## src/rtl/ttl_gen_pkg.sv

```systemverilog
// Shared types and constants for the TTL pulse generator bank.
package ttl_gen_pkg;

  typedef enum logic [1:0] {
    IDLE = 2'd0,
    HIGH = 2'd1,
    LOW  = 2'd2
  } chan_state_e;

  localparam int SHADOW_PERIOD_RST = 2;
  localparam int SHADOW_HIGH_RST   = 1;
  localparam int SHADOW_BURST_RST  = 0;

  function automatic chan_state_e phase_state(input logic below_high);
    return below_high ? HIGH : LOW;
  endfunction

endpackage

```

## src/rtl/ttl_pulse_chan.sv

```systemverilog
// One pulse channel: shadow/active config, enable edge detect, IDLE/HIGH/LOW FSM
// and registered output steering onto one of two lines.
module ttl_pulse_chan
  import ttl_gen_pkg::*;
#(
  parameter int CNT_W   = 16,
  parameter int BURST_W = 8
) (
  input  logic               clk_i,
  input  logic               rst_n_i,
  input  logic               cfg_wr_i,
  input  logic [CNT_W-1:0]   cfg_period_i,
  input  logic [CNT_W-1:0]   cfg_high_i,
  input  logic [BURST_W-1:0] cfg_burst_i,
  input  logic               branch_i,
  input  logic               enable_i,
  output logic               out_0_o,
  output logic               out_1_o,
  output logic               busy_o,
  output logic               done_o
);

  logic [CNT_W-1:0]   shd_period_q, shd_high_q;
  logic [BURST_W-1:0] shd_burst_q;

  logic [CNT_W-1:0]   act_period_q, act_period_d;
  logic [CNT_W-1:0]   act_high_q, act_high_d;
  logic [BURST_W-1:0] act_burst_q, act_burst_d;
  logic [BURST_W-1:0] rem_q, rem_d;
  logic [CNT_W-1:0]   cnt_q, cnt_d;
  logic               branch_q, branch_d;
  logic               fin_q, fin_d;
  logic               en_prev_q;
  chan_state_e        state_q, state_d;

  logic               out_0_q, out_1_q, busy_q, done_q;

  logic               start_s;
  logic               period_end_s;
  logic [CNT_W-1:0]   cnt_inc_s;

  // Shadow config; a zero period is not a legal setting and leaves it untouched.
  always_ff @(posedge clk_i) begin
    if (!rst_n_i) begin
      shd_period_q <= CNT_W'(SHADOW_PERIOD_RST);
      shd_high_q   <= CNT_W'(SHADOW_HIGH_RST);
      shd_burst_q  <= BURST_W'(SHADOW_BURST_RST);
    end else if (cfg_wr_i && (cfg_period_i != {CNT_W{1'b0}})) begin
      shd_period_q <= cfg_period_i;
      shd_high_q   <= cfg_high_i;
      shd_burst_q  <= cfg_burst_i;
    end else begin
      shd_period_q <= shd_period_q;
      shd_high_q   <= shd_high_q;
      shd_burst_q  <= shd_burst_q;
    end
  end

  // Next-state logic for the pulse FSM and its counters.
  always_comb begin
    state_d      = state_q;
    cnt_d        = cnt_q;
    rem_d        = rem_q;
    fin_d        = 1'b0;
    act_period_d = act_period_q;
    act_high_d   = act_high_q;
    act_burst_d  = act_burst_q;
    branch_d     = branch_q;
    start_s      = enable_i & ~en_prev_q;
    cnt_inc_s    = cnt_q + CNT_W'(1);
    period_end_s = (cnt_q == (act_period_q - CNT_W'(1)));

    case (state_q)
      IDLE: begin
        if (start_s) begin
          act_period_d = shd_period_q;
          act_high_d   = shd_high_q;
          act_burst_d  = shd_burst_q;
          rem_d        = shd_burst_q;
          branch_d     = branch_i;
          cnt_d        = {CNT_W{1'b0}};
          state_d      = phase_state(shd_high_q != {CNT_W{1'b0}});
        end else begin
          state_d = IDLE;
        end
      end
      HIGH, LOW: begin
        if (!enable_i) begin
          state_d = IDLE;
          cnt_d   = {CNT_W{1'b0}};
        end else if (period_end_s) begin
          cnt_d = {CNT_W{1'b0}};
          // A nonzero burst ends once its last period completes.
          if ((act_burst_q != {BURST_W{1'b0}}) && (rem_q == BURST_W'(1))) begin
            state_d = IDLE;
            fin_d   = 1'b1;
          end else if (act_burst_q != {BURST_W{1'b0}}) begin
            rem_d   = rem_q - BURST_W'(1);
            state_d = phase_state(act_high_q != {CNT_W{1'b0}});
          end else begin
            state_d = phase_state(act_high_q != {CNT_W{1'b0}});
          end
        end else begin
          cnt_d   = cnt_inc_s;
          state_d = phase_state(cnt_inc_s < act_high_q);
        end
      end
      default: begin
        state_d = IDLE;
        cnt_d   = {CNT_W{1'b0}};
      end
    endcase
  end

  // FSM, counters, latched config and enable history.
  always_ff @(posedge clk_i) begin
    if (!rst_n_i) begin
      state_q      <= IDLE;
      cnt_q        <= {CNT_W{1'b0}};
      rem_q        <= {BURST_W{1'b0}};
      fin_q        <= 1'b0;
      act_period_q <= CNT_W'(SHADOW_PERIOD_RST);
      act_high_q   <= CNT_W'(SHADOW_HIGH_RST);
      act_burst_q  <= BURST_W'(SHADOW_BURST_RST);
      branch_q     <= 1'b0;
      en_prev_q    <= 1'b1;  // an enable already high at release must not start
    end else begin
      state_q      <= state_d;
      cnt_q        <= cnt_d;
      rem_q        <= rem_d;
      fin_q        <= fin_d;
      act_period_q <= act_period_d;
      act_high_q   <= act_high_d;
      act_burst_q  <= act_burst_d;
      branch_q     <= branch_d;
      en_prev_q    <= enable_i;
    end
  end

  // Registered output stage, one cycle behind the FSM.
  always_ff @(posedge clk_i) begin
    if (!rst_n_i) begin
      out_0_q <= 1'b0;
      out_1_q <= 1'b0;
      busy_q  <= 1'b0;
      done_q  <= 1'b0;
    end else begin
      out_0_q <= (state_q == HIGH) & ~branch_q;
      out_1_q <= (state_q == HIGH) & branch_q;
      busy_q  <= (state_q != IDLE);
      done_q  <= fin_q;
    end
  end

  assign out_0_o = out_0_q;
  assign out_1_o = out_1_q;
  assign busy_o  = busy_q;
  assign done_o  = done_q;

endmodule

```

## src/rtl/gener_ttl_out_bank.sv

```systemverilog
// Bank of independent TTL pulse channels with config-write decode.
module gener_ttl_out_bank
  import ttl_gen_pkg::*;
#(
  parameter int N_CH    = 4,
  parameter int CNT_W   = 16,
  parameter int BURST_W = 8,
  localparam int CH_W   = (N_CH > 1) ? $clog2(N_CH) : 1
) (
  input  logic               clk_100Mz,
  input  logic               rst_n,
  input  logic               cfg_wr,
  input  logic [CH_W-1:0]    cfg_ch,
  input  logic [CNT_W-1:0]   cfg_period,
  input  logic [CNT_W-1:0]   cfg_high,
  input  logic [BURST_W-1:0] cfg_burst,
  input  logic [N_CH-1:0]    branch_channel,
  input  logic [N_CH-1:0]    enable_channel,
  output logic [N_CH-1:0]    data_out_0,
  output logic [N_CH-1:0]    data_out_1,
  output logic [N_CH-1:0]    busy,
  output logic [N_CH-1:0]    done
);

  genvar gi;
  generate
    for (gi = 0; gi < N_CH; gi++) begin : g_chan
      // Only indices below N_CH exist, so out-of-range channel writes match nothing.
      logic wr_s;
      assign wr_s = cfg_wr && (cfg_ch == CH_W'(gi));

      ttl_pulse_chan #(
        .CNT_W   (CNT_W),
        .BURST_W (BURST_W)
      ) u_chan (
        .clk_i        (clk_100Mz),
        .rst_n_i      (rst_n),
        .cfg_wr_i     (wr_s),
        .cfg_period_i (cfg_period),
        .cfg_high_i   (cfg_high),
        .cfg_burst_i  (cfg_burst),
        .branch_i     (branch_channel[gi]),
        .enable_i     (enable_channel[gi]),
        .out_0_o      (data_out_0[gi]),
        .out_1_o      (data_out_1[gi]),
        .busy_o       (busy[gi]),
        .done_o       (done[gi])
      );
    end
  endgenerate

endmodule

```

## config.mk

```make
export PLATFORM = ihp-sg13g2
export DESIGN_NAME = gener_ttl_out_bank
export DESIGN_NICKNAME = d
export VERILOG_FILES = /design/src/rtl/ttl_gen_pkg.sv /design/src/rtl/ttl_pulse_chan.sv /design/src/rtl/gener_ttl_out_bank.sv
export SDC_FILE = /design/constraint.sdc
export NUM_CORES = 1
export LEC_CHECK = 0
export BUFFER_PORTS_ARGS = -buffer_cell sg13g2_buf_2
export CORE_MARGIN = 20
export CORE_UTILIZATION = 55
export CTS_BUF_LIST = sg13g2_buf_16
export DETAILED_ROUTE_END_ITERATION = 12
export MAX_ROUTING_LAYER = Metal4
export PLACE_DENSITY = 0.78
export SLEW_MARGIN = 15
export SYNTH_ARGS = -nofsm -noshare
export SYNTH_HDL_FRONTEND = slang
export SYNTH_SLANG_ARGS = --single-unit
```

## constraint.sdc

```tcl
create_clock -name clk_100Mz -period 3.25 [get_ports clk_100Mz]
set_input_delay 0 -clock clk_100Mz [delete_from_list [all_inputs] [get_ports clk_100Mz]]
set_output_delay 0 -clock clk_100Mz [all_outputs]
set_load 0.005 [all_outputs]
```

**Word level (Yosys, flattened, before mapping)**

Cells that the tools add are included.
Widths: inputs -> output; s select.

- Flip-flop bits (word level): 452
- Logic and storage cells: 269
- Input bits: 53
- Output and inout port bits: 16

- Multiplexer cells: 76
- Equality and inequality tests: 39
- Bitwise operators: 20
- Add/sub/neg operators: 12
- Reduce and logical (&&, ||, !) cells: 54
- Order comparisons: 4

Operators by type and width:

| cell | count |
|---|---|
| $mux 16 | 12 |
| $mux 8 | 20 |
| $reduce_bool 16->1 | 9 |
| $pmux 16 s2 | 4 |
| $add 16x1->16 const B | 4 |
| $eq 16x16->1 | 4 |
| $lt 16x16->1 | 4 |
| $pmux 8 s2 | 4 |
| $sub 16x1->16 const B | 4 |
| $mux 2 | 28 |
| $eq 8x1->1 const B | 4 |
| $reduce_bool 8->1 | 4 |
| $sub 8x1->8 const B | 4 |
| $ne 2x1->1 const B | 12 |
| $reduce_and 6->1 | 4 |
| $ne 2x2->1 const B | 8 |
| $pmux 2 s2 | 4 |
| $reduce_and 4->1 | 4 |
| $reduce_bool 2->1 | 8 |
| $and 1x1->1 | 12 |
| $eq 2x2->1 const B | 6 |
| $logic_and 1x1->1 | 12 |
| $eq 2x1->1 const B | 5 |
| $logic_not 2->1 | 5 |
| other kinds (4) | 20 |

**Logic depth before layout (Yosys ltp)**

Gate-level depths: netlist (run 1).

- Depth in word-level cells: 6
- Depth in mapped cells: 16
- Mapped depth without buffers: 10

**Hierarchy**

Synthesis (run 1) repeated with hierarchy kept, for this count alone.

- Cell total of the unflattened synthesis: 3056
- Area, all modules: 47517.2 µm²

Modules (own cells, without submodules):

| module | times used | area each (µm²) | cells each | seq. area each (µm²) |
|---|---|---|---|---|
| ttl_pulse_chan at g_chan[0].u_chan ... | 3 | 11745.9 | 750 | 5535.7 |
| ttl_pulse_chan at g_chan[3].u_chan | 1 | 12217.7 | 800 | 5535.7 |
| gener_ttl_out_bank | 1 | 61.7 | 6 | 0.0 |

**Least setup slack after synthesis (run 1)**

No wires, ideal clock.

- Path kind: register to register
- Start point: register g_chan[1].u_chan.act_period_q[0]
- End point: register g_chan[1].u_chan.rem_q[7]
- Stages on the path, launching flop included: 16
- Period minus slack after synthesis: 2.061 ns
- Setup slack: 1.189 ns
- Data required time: 3.131 ns
- Setup time: 0.119 ns
- Path buffers: 5
- Arrival time: 1.942 ns
- Cells stage by stage: dfrbpq_1 -> buf_2 -> or3_1 -> buf_4 -> or4_1 -> buf_4 -> nand2b_1 -> mux2_1 -> a221oi_1 -> nor4_2 -> and4_1 -> buf_2 -> a21oi_1 -> buf_4 -> mux2_1 -> a21o_1

- Word-level cells in the longest chain between the ends: 4

RTL lines:

| item | line | source |
|---|---|---|
| start, declared | ttl_pulse_chan.sv:26 | `logic [CNT_W-1:0] act_period_q, act_period_d;` |
| start signal, assigned | ttl_pulse_chan.sv:122 | `act_period_q <= CNT_W'(SHADOW_PERIOD_RST);` |
| start signal, assigned | ttl_pulse_chan.sv:132 | `act_period_q <= act_period_d;` |
| $sub 16x1->16 | ttl_pulse_chan.sv:71 | `period_end_s = (cnt_q == (act_period_q - CNT_W'(1)));` |
| $eq 16x16->1 | ttl_pulse_chan.sv:71 |  |
| $ne 2x1->1 (no line) | -- |  |
| $reduce_and 6->1 (no line) | -- |  |
| end signal, assigned | ttl_pulse_chan.sv:120 | `rem_q <= {BURST_W{1'b0}};` |
| end signal, assigned | ttl_pulse_chan.sv:130 | `rem_q <= rem_d;` |
| end, declared | ttl_pulse_chan.sv:29 | `logic [BURST_W-1:0] rem_q, rem_d;` |

No other way between the ends.
A chain may end at the register's enable or synchronous reset.

**Final worst setup path (run 1)**

- Start point: register g_chan[3].u_chan.act_period_q[0]
- End point: register g_chan[3].u_chan.cnt_q[6]

- Word-level cells in the longest chain between the ends: 5

RTL lines:

| item | line | source |
|---|---|---|
| start, declared | ttl_pulse_chan.sv:26 |  |
| start signal, assigned | ttl_pulse_chan.sv:122 |  |
| start signal, assigned | ttl_pulse_chan.sv:132 |  |
| $sub 16x1->16 | ttl_pulse_chan.sv:71 |  |
| $eq 16x16->1 | ttl_pulse_chan.sv:71 |  |
| $mux 16 | ttl_pulse_chan.sv:91 | `end else if (period_end_s) begin` |
| $mux 16 | ttl_pulse_chan.sv:88 | `if (!enable_i) begin` |
| $pmux 16 s2 | ttl_pulse_chan.sv:73 | `case (state_q)` |
| end signal, assigned | ttl_pulse_chan.sv:119 | `cnt_q <= {CNT_W{1'b0}};` |
| end signal, assigned | ttl_pulse_chan.sv:129 | `cnt_q <= cnt_d;` |
| end, declared | ttl_pulse_chan.sv:30 | `logic [CNT_W-1:0] cnt_q, cnt_d;` |

No other way between the ends.

==> results of run 1 <==
==> final timing paths <==
kind                                                        to  slack (ns)
worst max-delay path                 g_chan[3].u_chan.cnt_q[6]        0.71
worst min register to register        g_chan[3].u_chan.out_0_o        0.26
worst max register to register       g_chan[3].u_chan.cnt_q[6]        0.71
worst min-delay path            g_chan[3].u_chan.shd_high_q[3]        0.04
==> critical path, stage by stage, from the launching register on <==
cell,delay (ns)
dfrbpq_1,0.21
nor4_2,0.29
nand4_1,0.34
or3_1,0.24
mux2_1,0.14
a22oi_1,0.08
nor3_2,0.25
buf_1,0.20
nor2_2,0.08
buf_1,0.12
buf_1,0.15
a21o_1,0.14
a22oi_1,0.10
nor2_1,0.05
==> area by class of cell <==
type                            instances  area [um2]
Sequential cell                       452       22140
Tie cell                              452        3280
Inverter                               77       419.1
Multi-Input combinational cell       2106       22100
Timing Repair Buffer                  291        2455
Fill cell                            4190       31420
Clock buffer                           81        3674
Clock inverter                          1       10.89
==> flip-flops by register name (all words and copies together) (netlist names) <==
name	flops
g_chan.u_chan.done_o	4
g_chan.u_chan.rem_q	32
g_chan.u_chan.out_0_o	4
g_chan.u_chan.branch_q	4
g_chan.u_chan.state_q	8
g_chan.u_chan.fin_q	4
g_chan.u_chan.shd_period_q	64
g_chan.u_chan.act_period_q	64
g_chan.u_chan.shd_burst_q	32
g_chan.u_chan.cnt_q	64
g_chan.u_chan.shd_high_q	64
g_chan.u_chan.busy_o	4
g_chan.u_chan.act_high_q	64
g_chan.u_chan.en_prev_q	4
g_chan.u_chan.out_1_o	4
g_chan.u_chan.act_burst_q	32
==> per-layer routing <==
layer,vias to the layer above,global-route usage,wire length [um],share of wire
Metal1,10910,-,-,-
Metal2,10020,0.2840,50710,0.53
Metal3,785,0.1600,39330,0.41
Metal4,0,0.006271,5208,0.055
Metal5,-,-,0,0
==> cells in the mapped netlist, drive strengths merged <==
library cell and count:
and4 10, and3 26, nor2 155, nor4 80
nand2 362, nand3b 17, nand3 52, a221oi 31
nor2b 76, or4 15, nand2b 60, tiehi 1
buf 379, a21oi 223, xor2 31, and2 241
a21o 59, or3 17, a22oi 39, dfrbpq 452
or2 25, xnor2 57, inv 77, nor3 77
mux2 253, o21ai 157, nand4 43
==> cells in the final DEF (no fill, tap or decap), types with 76 or more instances in the layout <==
cell type,n
o21ai_1,157
nor2_1,152
and2_1,241
nor3_1,76
buf_1,198
nor2b_1,76
dfrbpq_1,452
inv_1,77
nand2_1,362
mux2_1,253
buf_16,81
tiehi,452
a21oi_1,223
==> power by group through the flow <==
stage | sequential (mW) | combinational, mW | clock [mW]
floorplan | 7.72 | 0.438 | 0
global placement | 7.74 | 0.571 | 0
detailed placement | 7.74 | 0.585 | 0
CTS | 7.69 | 0.608 | 5.37
global route | 7.69 | 0.685 | 5.57
finish | 7.69 | 0.623 | 5.35
==> cells by family after synthesis <==
group	synth area share
AND/OR/NAND/NOR	0.2345
buffers and inverters	0.07033
other	0.0001525
XOR/XNOR	0.02684
AO/OA/AOI/OAI	0.1065
flip-flops	0.4652
multiplexers	0.09645
==> out/metrics.yaml, run 1 <==
clock_network:
  clkLatencyLatePin_ns: 0.32
  htree_levels: 4
  numCtsBuffers: 74
  ctsResizeCount: 0
  cts_hold_buf: 23
  cts-root-buf: "buf_16"
  clk_pin_slew_ns: 0.02
  postCtsSetupBuffers: 0
  cts_buffer_depth: 3
  cts_tree: "done"
  cts_num_sinks: 452
floorplanning:
  coreArea_um2: 85500
  io_pins: 69
  dieHeight_um: 334.2
  die_area_um2: 111700
  rows: 77
  start_util: 0.5567
  taps: 0
  die_x_um: 334.2
route:
  route.detailed.drc: 0
  post_drt_wl_per_cell_um: 27.53
  vias: 21720
  drt_iter0_markers: 1661
  routed_wl_mm: 95.25
  dr.pass1.iters: 4
  antenna_left: 0
  via_per_inst: 6.277
worst_setup_path:
  critical_path.max_fanout: 8
  end_kind: "flip-flop"
  cp-startpoint: "g_chan[3].u_chan.act_period_q[0]"
  rr_worst_depth: 13
  r2r_start: "g_chan[3].u_chan.act_period_q[0]"
  required_ns: 3.45
  crit_arrival_ns: 2.73
  path_class: "flip-flop to flip-flop"
  startpoint_type: "flip-flop"
sta:
  clock-skew-final_ns: 0.007988
  max_clock_freq_ghz: 0.3940
  setup_viol: 0
  finalMaxSlewViolations: 0
  slew_headroom: 0.7750
  worst_pin_slew_ns: 0.5641
  period_minus_slack_ns: 2.538
  final-hold-violation-count: 0
  finalWorstSetupSlack_ns: 0.7117
  tns_ns: 0
  worst_hold_slack_ns: 0.04273
  drv_fanout: 1
  finalCritPeriodShare: 0.7810
  rsz0062_at_grt: "false"
global_routing:
  grt_start_max_net_pins: 17
  grtUsageTotal: 0.1509
  grt_pass1_wl_mm: 146.8
  antenna_found_initial: 0
  grt_pass1_vias: 21230
  overflow: 0
power_and_ir_drop:
  combinationalPowerShare: 0.046
  seqPwrFrac: 0.563
  p_sw_frac: 0.1579
  report.power.total_mw: 13.66
  p_leak_nw: 2288
  power.net_switching_mw: 2.157
  intPower_mw: 11.50
  p_clk_frac: 0.392
  ir_drop_uv: 5310
  power_density_nw_per_um2: 252.5
yosys:
  synth_top_cell_area_share: 0.4652
  syn_inst: 3015
  syn_area_um2: 47600
  synth_area_per_cell_um2: 15.79
  ys_seq_elements: 452
  yosysWarnings: 1
  synthTopCellsByArea: "dfrbpq_1 47%, mux2_1 9.6%, nand2_1 5.5%"
  synth_top_area_cell: "dfrbpq_1"
  ys_seq_area_frac: 0.4652
  ys_types: 33
final_layout:
  finalCoreUtilization: 0.6325
  finalNonFillerCells: 3460
  fin_area_um2: 54080
  insertedDiodeCount: 0
  layout-drive-gt1-share: 0.04769
  synthToLayoutAreaGrowth_pct: 13.62
  layout.nets: 3507
job:
  cap_viol_max_count: 0
placement:
  placed_cell_area_um2: 50000
  port_buffers: 68
  finalWeightedCongestion: 0.6142
  dp_hpwl_mm: 72.44
  place_inst: 3354
  dpl_worst_slack_ns: 0.7532
worst_hold_path:
  hold_start: "cfg_high[3]"
  whs_path_depth: 3
  hold_path_class: "input pin to flip-flop"
outcome:
  violations: "fanout limit"
  status: "complete, but fails checks"
Power figures use the tool's default switching activity.
==> run 2, diff against run 1 <==
- clock period: 3.25 -> 2.4 ns (I/O delays scaled with it)
==> run 2 against run 1 <==
Critical endpoint is now g_chan[1].u_chan.rem_q[6]. Count of clock-buffer cells in the layout stayed put. Via count increased by 0.12%. Utilization increased by 0.33 points. Highest routed layer unchanged. Setup slack got worse by 0.59 ns. Sequential power grew 35%. The flow still finishes with violations (fanout limit). Largest cell class unchanged.
==> out/metrics.yaml, run 2 (synthesis gave the netlist of run 1 again) <==
sta:
  worst_pin_slew_ns: 0.5012
  period_minus_slack_ns: 2.275
  finalCritPeriodShare: 0.9478
  rsz0062_at_grt: "false"
  clock-skew-final_ns: 0.008062
  max_clock_freq_ghz: 0.4396
  drv_fanout: 1
  final-hold-violation-count: 0
  slew_headroom: 0.8001
  setup_viol: 0
  finalWorstSetupSlack_ns: 0.1253
  tns_ns: 0
  finalMaxSlewViolations: 0
global_routing:
  grtUsageTotal: 0.1530
  grt_pass1_wl_mm: 148.7
  grt_start_max_net_pins: 17
  antenna_found_initial: 0
  overflow: 0
  grt_pass1_vias: 21320
route:
  vias: 21740
  routed_wl_mm: 96.19
  antenna_left: 0
  drt_iter0_markers: 1494
  dr.pass1.iters: 5
  post_drt_wl_per_cell_um: 27.60
  route.detailed.drc: 0
  via_per_inst: 6.239
clock_network:
  clkLatencyLatePin_ns: 0.32
  cts-root-buf: "buf_16"
  htree_levels: 4
  cts_tree: "done"
  cts_buffer_depth: 3
  cts_num_sinks: 452
  numCtsBuffers: 74
  clk_pin_slew_ns: 0.02
worst_setup_path:
  path_buf_inv: 1
  path_class: "flip-flop to flip-flop"
  cp_cell_sequence: "or3_1, or4_1, nor3_1, xnor2_1, or4_1, nor4_2, and4_1, a21oi_1, buf_2, mux2_1, a21o_1"
  max_stage_delay_ns: 0.27
  crit_arrival_ns: 2.47
  startpoint_type: "flip-flop"
  critical_path.max_fanout: 8
  required_ns: 2.60
  crit_family: "simple AND/OR/NAND/NOR gates"
  cp_common_cell: "or4_1"
  end_kind: "flip-flop"
  critical-path-slowest-cell: "or4_1"
worst_hold_path:
  hold_path_class: "input pin to flip-flop"
placement:
  finalWeightedCongestion: 0.6225
  dp_hpwl_mm: 72.70
  dpl_worst_slack_ns: 0.1096
  port_buffers: 68
  place_inst: 3374
outcome:
  status: "complete, but fails checks"
  violations: "fanout limit"
floorplanning:
  die_x_um: 334.2
  coreArea_um2: 85500
  dieHeight_um: 334.2
  rows: 77
  io_pins: 69
  start_util: 0.5567
  taps: 0
  die_area_um2: 111700
power_and_ir_drop:
  power_density_nw_per_um2: 341.1
  ir_drop_uv: 12060
  p_leak_nw: 2263
final_layout:
  nFillCells: 4201
  layout-drive-gt1-share: 0.05050
  layout.nets: 3532
  synthToLayoutAreaGrowth_pct: 14.21
  finalNonFillerCells: 3485
  finalCoreUtilization: 0.6358
  insertedDiodeCount: 0
  layout_common_cells: "452 x dfrbpq_1, 452 x tiehi, 362 x nand2_1"
job:
  cap_viol_max_count: 0
## run 2: cell count changes in the layout (fill, tap and decap cells not counted), sizes merged
cell	change
buf	+21
dlygate4sd3	+4
## run 2: final cells by class
type / instances / area, um2 / share of cell area
multi-input cells: 2106 / 22120 / 0.4069
tie cells: 452 / 3280 / 0.06035
clock buffers: 81 / 3674 / 0.06759
repair buffers: 316 / 2716 / 0.04997
inverters: 77 / 419.1 / 0.007710
clock inverters: 1 / 10.89 / 0.0002003
flip-flops and latches: 452 / 22140 / 0.4073
## run 2: worst reg2reg max path: stages, from the launching register on
cell	delay, ns
dfrbpq_1	0.21
or3_1	0.24
or4_1	0.27
nor3_1	0.15
xnor2_1	0.10
or4_1	0.25
nor4_2	0.18
and4_1	0.23
a21oi_1	0.10
buf_2	0.16
mux2_1	0.15
a21o_1	0.12
## run 2: report_power, final
group	internal, mW	total, mW	switching [mW]
Clock	4.90	7.28	2.37
Sequential	10.3	10.4	0.0712
Combinational	0.342	0.857	0.515
Total	15.6	18.5	2.96
## run 2: final timing paths
kind                                          from                        endpoint  slack, ns  depth (start not counted)
hold / removal                         cfg_high[1]  g_chan[0].u_chan.shd_high_q[1]       0.05                          3
hold reg to reg          g_chan[1].u_chan.branch_q        g_chan[1].u_chan.out_0_o       0.26                          1
setup / recovery  g_chan[1].u_chan.act_period_q[0]       g_chan[1].u_chan.rem_q[6]       0.13                         11
setup reg to reg  g_chan[1].u_chan.act_period_q[0]       g_chan[1].u_chan.rem_q[6]       0.13                         11
## run 2: timing repair
action                                  in CTS  in global routing
endpoints found under the setup margin       0                 13
hold buffers                                26                  2
setup buffers                                0                  1
endpoints found under the hold margin       50                  3
gates resized for setup                      0                  4
## run 2: routing by layer
metal / vias up / routed length [um] / global-route usage
Metal5: - / 0 / -
Metal4: 0 / 5895 / 0.006309
Metal3: 852 / 39930 / 0.1648
Metal2: 9904 / 50360 / 0.2847
Metal1: 10990 / - / -
## run 2: per-stage QoR
step / power, mW / area [um2] / hold WS, ns
after CTS: 18.55 / 54300 / 0.002159
final: 18.54 / 54360 / 0.04928
after detailed placement: 11.29 / 50190 / 0.1812
after floorplan: 11.04 / 50870 / 0.09675
after global routing: 18.94 / 54360 / 0.001170
after global placement: 11.26 / 50190 / 0.1759
==> run 3, diff against run 2 <==
- BUFFER_PORTS_ARGS: -buffer_cell sg13g2_buf_2 -> default
- CTS_CLUSTER_SIZE: default -> 6
- DONT_BUFFER_PORTS: default -> 1
- PLACE_DENSITY: 0.78 -> 0.77
==> run 3 against run 2 <==
The flow finishes with violations (hold timing, fanout limit). Highest routed layer unchanged. Design area grew 1.4%. First-iteration DRC count increased by 4.1%. Clock skew about the same.
==> out/metrics.yaml, run 3 (synthesis gave the netlist of run 1 again) <==
outcome:
  status: "complete, but fails checks"
  violations: "hold timing, fanout limit"
worst_setup_path:
  required_ns: 2.60
  rr_worst_depth: 10
  max_stage_delay_ns: 0.31
  cp_cell_sequence: "nor4_1, nand4_1, or3_1, mux2_1, o21ai_1, nor4_2, nand4_1, and2_1, mux2_1, a21o_1"
  path_class: "flip-flop to flip-flop"
  cp_num_cells: 10
  rrSetupSlack_ns: 0.14
  worstSetupEndpoint: "g_chan[0].u_chan.rem_q[7]"
  startpoint_type: "flip-flop"
  critical_path.max_fanout: 8
  worstReg2RegEnd: "g_chan[0].u_chan.rem_q[7]"
  crit_family: "simple AND/OR/NAND/NOR gates"
  cp-startpoint: "g_chan[0].u_chan.act_period_q[7]"
  critical-path-slowest-cell: "nor4_1"
  r2r_start: "g_chan[0].u_chan.act_period_q[7]"
  crit_arrival_ns: 2.46
  path_buf_inv: 0
  end_kind: "flip-flop"
clock_network:
  numCtsBuffers: 93
  cts_buffer_depth: 3
  cts_num_sinks: 452
  htree_levels: 4
  clk_pin_slew_ns: 0.02
  cts_tree: "done"
  clkLatencyLatePin_ns: 0.32
  cts-root-buf: "buf_16"
placement:
  placed_cell_area_um2: 49190
  dpl_worst_slack_ns: 0.1185
  finalWeightedCongestion: 0.6043
  port_buffers: 0
  place_inst: 3257
  dp_hpwl_mm: 70.28
final_layout:
  fin_area_um2: 55130
  layout.nets: 3504
  layout_common_cells: "452 x dfrbpq_1, 452 x tiehi, 362 x nand2_1"
  nFillCells: 4049
  finalNonFillerCells: 3466
  finalCoreUtilization: 0.6448
  synthToLayoutAreaGrowth_pct: 15.83
  layout-drive-gt1-share: 0.03706
global_routing:
  grtUsageTotal: 0.1564
  grt_start_max_net_pins: 207
  overflow: 0
  antenna_found_initial: 4
  grt_pass1_vias: 21250
  grt_pass1_wl_mm: 150.9
power_and_ir_drop:
  report.power.total_mw: 19.65
  power_density_nw_per_um2: 356.3
  p_leak_nw: 2266
  ir_drop_uv: 8011
sta:
  worst_pin_slew_ns: 0.5457
  worst_hold_slack_ns: -0.1370
  tns_ns: 0
  finalMaxSlewViolations: 0
  finalCritPeriodShare: 0.9413
  slew_headroom: 0.7824
  max_clock_freq_ghz: 0.4427
  drv_fanout: 1
  setup_viol: 0
  finalWorstSetupSlack_ns: 0.1409
  final-hold-violation-count: 167
  clock-skew-final_ns: 0.008070
  period_minus_slack_ns: 2.259
floorplanning:
  coreArea_um2: 85500
  io_pins: 69
  die_x_um: 334.2
  taps: 0
  die_area_um2: 111700
  start_util: 0.5567
  rows: 77
  dieHeight_um: 334.2
route:
  post_drt_wl_per_cell_um: 28.75
  route.detailed.drc: 0
  dr.pass1.iters: 5
  vias: 22040
  routed_wl_mm: 99.64
  antenna_left: 0
  drt_iter0_markers: 1555
  via_per_inst: 6.358
job:
  cap_viol_max_count: 0
worst_hold_path:
  hold_path_class: "input pin to flip-flop"
  hold_start: "rst_n"
-- run 3: changes by cell type in the layout (fill, tap and decap cells not counted), moves of 2 or more --
cell / before / now
antennanp: 0 / 12
buf_1: 211 / 174
buf_16: 81 / 97
buf_2: 75 / 14
buf_8: 2 / 0
dlygate4sd3_1: 28 / 80
-- run 3: layer usage --
| layer | GRT usage | vias to the layer above | routed length, um |
|---|---|---|---|
| Metal5 | - | - | 0 |
| Metal4 | 0.007829 | 0 | 6978 |
| Metal3 | 0.1723 | 1008 | 42140 |
| Metal2 | 0.2851 | 10100 | 50520 |
| Metal1 | - | 10930 | - |
-- run 3: worst min-delay path by stage --
stage / endpoint / slack (ns) / cells past startpoint
2_1_floorplan: g_chan[3].u_chan.en_prev_q / 0.1 / 1
3_3_place_gp: g_chan[0].u_chan.en_prev_q / 0.1 / 1
3_5_place_dp: g_chan[0].u_chan.en_prev_q / 0.10 / 1
4_1_cts: g_chan[3].u_chan.cnt_q[7] / 0.001 / 3
5_1_grt: g_chan[2].u_chan.shd_period_q[11] / 0.02 / 3
6_report: g_chan[0].u_chan.shd_high_q[0] / -0.14 / 1
-- run 3: power by group --
part	internal, mW	switching, mW
combinational	0.346	0.477
clock	5.86	2.55
sequential	10.3	0.0720
-- run 3: area by class of cell --
class	instances	area, um2	share of cell area
Sequential cell	452	22140	0.4016
Multi-Input combinational cell	2106	22100	0.4009
Clock buffer	97	4400	0.07981
Tie cell	452	3280	0.05950
Timing Repair Buffer	269	2711	0.04917
Inverter	77	419.1	0.007602
Antenna cell	12	65.32	0.001185
Clock inverter	1	10.89	0.0001975
-- run 3: what timing repair did --
action	4_1_cts	5_1_grt
hold buffers	80	0
setup buffers	0	10
resized for setup	0	4
endpoints found under the setup margin	0	37
hold endpoints to repair	220	0
